## src/rtl/parity_pkg.sv

```systemverilog
// Shared types and the parity helper used by the push-side generator and the pop-side checker.
package parity_pkg;

  typedef enum logic {ODD = 1'b0, EVEN = 1'b1} parity_e;
  typedef enum logic {MSB = 1'b0, LSB = 1'b1} pbit_pos_e;
  typedef enum logic [1:0] {EMPTY = 2'd0, ONE = 2'd1, TWO = 2'd2} skid_state_e;

  localparam int MAX_PAYLOAD_W = 64;

  // Zero-extending the payload up to MAX_PAYLOAD_W leaves its XOR reduction unchanged.
  function automatic logic parity_bit(input logic [MAX_PAYLOAD_W-1:0] payload,
                                      input logic parity);
    return (parity == EVEN) ? ^payload : ~^payload;
  endfunction

endpackage

```

## src/rtl/parity_encode.sv

```systemverilog
// Combinational payload-to-encoded-word mapping: appends one parity bit at the LSB or MSB.
module parity_encode
  import parity_pkg::*;
#(
  parameter logic PARITY     = 1'b1,
  parameter logic P_BIT      = 1'b1,
  parameter int   DATA_WIDTH = 17
) (
  input  logic [DATA_WIDTH-2:0] payload,
  output logic [DATA_WIDTH-1:0] encoded
);

  logic p;

  always_comb begin
    p = parity_bit(MAX_PAYLOAD_W'(payload), PARITY);
    if (P_BIT == LSB) encoded = {payload, p};
    else              encoded = {p, payload};
  end

endmodule

```

## src/rtl/parity_gen.sv

```systemverilog
// Push-side parity generator feeding a FIFO push port through a two-entry skid buffer.
// Optional feature: PARITY_ERR_INJECT_EN adds err_inject to corrupt parity of one accepted word.
module parity_gen
  import parity_pkg::*;
#(
  parameter logic PARITY     = 1'b1,
  parameter logic P_BIT      = 1'b1,
  parameter int   DATA_WIDTH = 17,
  parameter int   CNT_WIDTH  = 16
) (
  input  logic                  clk,
  input  logic                  rst,
  input  logic                  valid_in,
  output logic                  grant_out,
  input  logic [DATA_WIDTH-2:0] data_in,
  input  logic                  push_grant_in,
  output logic                  push_valid_out,
  output logic [DATA_WIDTH-1:0] data_out,
  output logic [CNT_WIDTH-1:0]  word_count
`ifdef PARITY_ERR_INJECT_EN
  ,
  input  logic                  err_inject
`endif
);

  localparam int P_IDX = (P_BIT == LSB) ? 0 : DATA_WIDTH - 1;

  skid_state_e           state, state_nxt;
  logic [DATA_WIDTH-1:0] encoded, enc_word;
  logic [DATA_WIDTH-1:0] main_q, skid_q;
  logic                  accept, push;
  logic                  load_main, load_skid, move_skid;

  parity_encode #(
    .PARITY    (PARITY),
    .P_BIT     (P_BIT),
    .DATA_WIDTH(DATA_WIDTH)
  ) u_encode (
    .payload(data_in),
    .encoded(encoded)
  );

`ifdef PARITY_ERR_INJECT_EN
  always_comb begin
    enc_word        = encoded;
    enc_word[P_IDX] = encoded[P_IDX] ^ err_inject;
  end
`else
  assign enc_word = encoded;
`endif

  assign accept = valid_in & grant_out;
  assign push   = push_valid_out & push_grant_in;

  always_ff @(posedge clk) begin
    if (rst) state <= EMPTY;
    else     state <= state_nxt;
  end

  always_comb begin
    state_nxt = state;
    case (state)
      EMPTY:   if (accept) state_nxt = ONE;
      ONE: begin
        if (accept && !push)      state_nxt = TWO;
        else if (push && !accept) state_nxt = EMPTY;
      end
      TWO:     if (push) state_nxt = ONE;
      default: state_nxt = EMPTY;
    endcase
  end

  // grant_out is a function of registered state and rst only, never of push_grant_in.
  always_comb begin
    grant_out      = (state != TWO) & ~rst;
    push_valid_out = (state != EMPTY);
    load_main      = accept & ((state == EMPTY) | ((state == ONE) & push));
    load_skid      = accept & (state == ONE) & ~push;
    move_skid      = (state == TWO) & push;
  end

  always_ff @(posedge clk) begin
    if (rst)            main_q <= '0;
    else if (load_main) main_q <= enc_word;
    else if (move_skid) main_q <= skid_q;
  end

  always_ff @(posedge clk) begin
    if (load_skid) skid_q <= enc_word;
  end

  always_ff @(posedge clk) begin
    if (rst)       word_count <= '0;
    else if (push) word_count <= word_count + 1'b1;
  end

  assign data_out = main_q;

endmodule

```

## config.mk

```make
export PLATFORM = ihp-sg13g2
export DESIGN_NAME = parity_gen
export DESIGN_NICKNAME = d
export VERILOG_FILES = /design/src/rtl/parity_pkg.sv /design/src/rtl/parity_encode.sv /design/src/rtl/parity_gen.sv
export SDC_FILE = /design/constraint.sdc
export NUM_CORES = 1
export LEC_CHECK = 0
export BUFFER_PORTS_ARGS = -buffer_cell sg13g2_buf_2
export CELL_PAD_IN_SITES_DETAIL_PLACEMENT = 2
export CELL_PAD_IN_SITES_GLOBAL_PLACEMENT = 2
export CORE_MARGIN = 22
export CORE_UTILIZATION = 40
export DETAILED_ROUTE_END_ITERATION = 8
export HOLD_SLACK_MARGIN = 0.08
export PLACE_DENSITY = 0.92
export SYNTH_ARGS = -nofsm -noshare
export SYNTH_HDL_FRONTEND = slang
export SYNTH_SLANG_ARGS = --single-unit
```

## constraint.sdc

```tcl
create_clock -name clk -period 2.8 [get_ports clk]
set_input_delay 0 -clock clk [delete_from_list [all_inputs] [get_ports clk]]
set_output_delay 0 -clock clk [all_outputs]
set_load 0.005 [all_outputs]
```

==> results_dict.tcl <==
set metrics [dict create \
    status "completed" \
    maxCapViolations 0 \
    root_buffer "buf_4" \
    fp.coreArea_um2 11300 \
    max_freq_mhz 627 \
    slowest_stage "buf_1" \
    io_pins 55 \
    ir_worst_vdd_uv 2280 \
    regToRegEndpoint "data_out[2]$_SDFFE_PP0P_" \
    crit_path_start "state[1]$_SDFFE_PP0P_" \
    layout-drive-gt1-share_pct 17.5 \
    rows 28 \
    fin_tns_setup_ps 0 \
    hold_path.class "input port to flip-flop" \
    grt_max_degree 9 \
    cts-buffers-inserted 9 \
    r2r_setup_slack_ps 1200 \
    crit_path_end "data_out[2]$_SDFFE_PP0P_" \
    drc 0 \
    pwr-share-comb_pct 11.8 \
    p_clk_share_pct 18.3 \
    powerDensity_nw_per_um2 278 \
    p_leak_nw 360 \
    dieWidth_um 151 \
    wl_per_cell_um 30.4 \
    synth-xor-area-share_pct 9.47 \
    layout_common_cells "54 x buf_2, 52 x dfrbpq_1, 52 x tiehi, 50 x nor2_1, 32 x mux2_1" \
    antenna_found_initial 0 \
    vias 2142 \
    antenna_left 0 \
    tightest_slew_ps 339 \
    synth.mux.area_fraction_pct 12.6 \
    power_switching_uw 311 \
    crit_required_ps 2870 \
    syn_to_final_growth_pct 29.2 \
    yosysSeqAreaShare_pct 55.4 \
    slew_violations 0 \
    drt_iter0_markers 129 \
    post-route-min-period_ps 1600 \
    critPathCaptureType "flip-flop" \
    grt_setup_unrepaired "false" \
    netlist_area_um2 4600 \
    placed_cell_area_um2 5480 \
    start_util_pct 40.6 \
    taps 0 \
    fin_area_um2 5940 \
    synth-compound-area-share_pct 2.09 \
    setup_viol 0 \
    internal_power_mw 1.34 \
    syn-mean-instance-area_um2 19.3 \
    insertion_delay_ps 250 \
    hold_viol 0 \
    drt-vias-per-instance 5.67 \
    path_depth 6 \
    max-clock-path-buffers 2 \
    crit_chain "nor2b_1, nand2_1, buf_1, mux2_1, nor2_1, nor3_1" \
    worstSetupPathType "flip-flop to flip-flop" \
    hpwl_mm 7.38 \
    port_buffers 54 \
    crit_path_max_incr_delay_ps 270 \
    p_seq_share_pct 69.8 \
    yosysWarnings 1 \
    num-nets-final 396 \
    r2r-start "state[1]$_SDFFE_PP0P_" \
    path_max_fanout 7 \
    cp_num_buf_inv 1 \
    grtUsageTotal_pct 6.86 \
    fin_skew_ps 14.6 \
    cts.reportedPaths.clkPinSlew_ps 60 \
    synth_cell_types 25 \
    worstSetupStartpointType "flip-flop" \
    crit_family "simple AND/OR/NAND/NOR gates" \
    switching_share_pct 18.8 \
    die_y_um 151 \
    drv_fanout 0 \
    gp_congestion 0.506 \
    synth_comb_area_leader "simple AND/OR/NAND/NOR gates" \
    overflow 0 \
    clock_sinks 52 \
    firstDrtPassIters 4 \
    final_common_cell "buf_2" \
    drt_wl_total_mm 11.5 \
    grt_first_pass_wirelength_mm 17.4 \
    critPathArrivalTime_ps 1670 \
    worstRegToRegCells 6 \
    synth_seq_cells 52 \
    period_share_pct 57.0 \
    grt_pass1_vias 2339 \
    cts_tree "done" \
    n_antenna_cell 0 \
    dieArea_um2 22900 \
    synthSimpleGateAreaFrac_pct 18.1 \
    cts_max_level 3 \
    slew_headroom_pct 86.5 \
    netlist_instances 238 \
]
through the flow:
stage | total power [mW] | hold WS (ps) | utilization [%] | setup WS, ps | std cells
finish | 1.65 | 114 | 52.4 | 1200 | 378
global route | 1.71 | 117 | 52.4 | 1120 | 378
CTS | 1.66 | 84.4 | 52.4 | 1280 | 378
detailed placement | 1.33 | 202 | 48.4 | 1370 | 346
global placement | 1.32 | 188 | 48.4 | 1450 | 346
floorplan | 1.26 | 58.7 | - | 1610 | 289
cells by family (layout without fill, tap and decap cells):
group           count (synthesis)  in the layout
compound gates                 10             10
xor+xnor                       30             30
buf+inv                        14            103
flops                          52             52
mux                            32             32
other cells                     1             52
simple gates                   99             99
tightest hold or removal path, stage by stage:
cell	delay [ps]
buf_2	70
o21ai_1	70
nand2b_1	50
o21ai_1	50
nor2b_1	70
worst min path at each step:
stage / from / end / slack, ps / cells after the start
after global routing: valid_in / state[0]$_SDFFE_PP0P_ / 120 / 5
after detailed placement: push_grant_in / state[1]$_SDFFE_PP0P_ / 200 / 2
final: valid_in / state[0]$_SDFFE_PP0P_ / 110 / 5
after floorplan: push_grant_in / state[1]$_SDFFE_PP0P_ / 60 / 1
after CTS: valid_in / data_out[4]$_SDFFE_PP0P_ / 80 / 5
after global placement: push_grant_in / state[1]$_SDFFE_PP0P_ / 190 / 2
power by group through the flow:
stage | Combinational, mW | Sequential [mW] | Clock [mW]
global placement | 0.159 | 1.16 | 0
floorplan | 0.109 | 1.15 | 0
CTS | 0.188 | 1.15 | 0.314
global route | 0.213 | 1.16 | 0.339
finish | 0.196 | 1.16 | 0.303
detailed placement | 0.165 | 1.17 | 0
registers in the layout, indices dropped and copies added (netlist names):
register,cells
data_out,17
word_count,16
state,2
skid_q,17
cells in the mapped netlist:
master	number	area share (%)
tiehi	1	0.16
mux2_1	32	13
nand4_1	3	0.71
buf_1	9	1.4
xnor2_1	20	6.3
or3_1	1	0.28
nor2b_1	3	0.59
dfrbpq_1	52	55
nor3_1	20	3.9
nand3_1	5	0.99
o21ai_1	4	0.79
nor4_1	1	0.24
nor2_1	50	7.9
nand3b_1	1	0.28
nand2_1	8	1.3
or2_2	1	0.24
nand2b_1	3	0.59
a221oi_1	1	0.32
nor3_2	1	0.36
and3_1	1	0.28
xor2_1	10	3.2
buf_2	2	0.39
nor4_2	1	0.47
inv_1	3	0.36
a21oi_1	5	0.99
repair_timing:
item                      in CTS  in global routing
hold buffers                  19                  0
setup buffers                  0                  0
hold endpoints to repair      36                  0
gates resized for setup        0                  0
routing by layer:
layer	track usage [%]	wire, um
Metal2	20.1	7050
Metal3	8.77	4260
Metal4	0	182
Metal5	0	0
layout make-up:
type / count / area, um2
Tie cell: 52 / 377
Clock inverter: 4 / 21.8
Timing Repair Buffer: 87 / 902
Clock buffer: 9 / 131
Fill cell: 703 / 5390
Sequential cell: 52 / 2550
Inverter: 3 / 16.3
Multi-Input combinational cell: 171 / 1950
No activity file was read; power rests on OpenSTA's default activity.
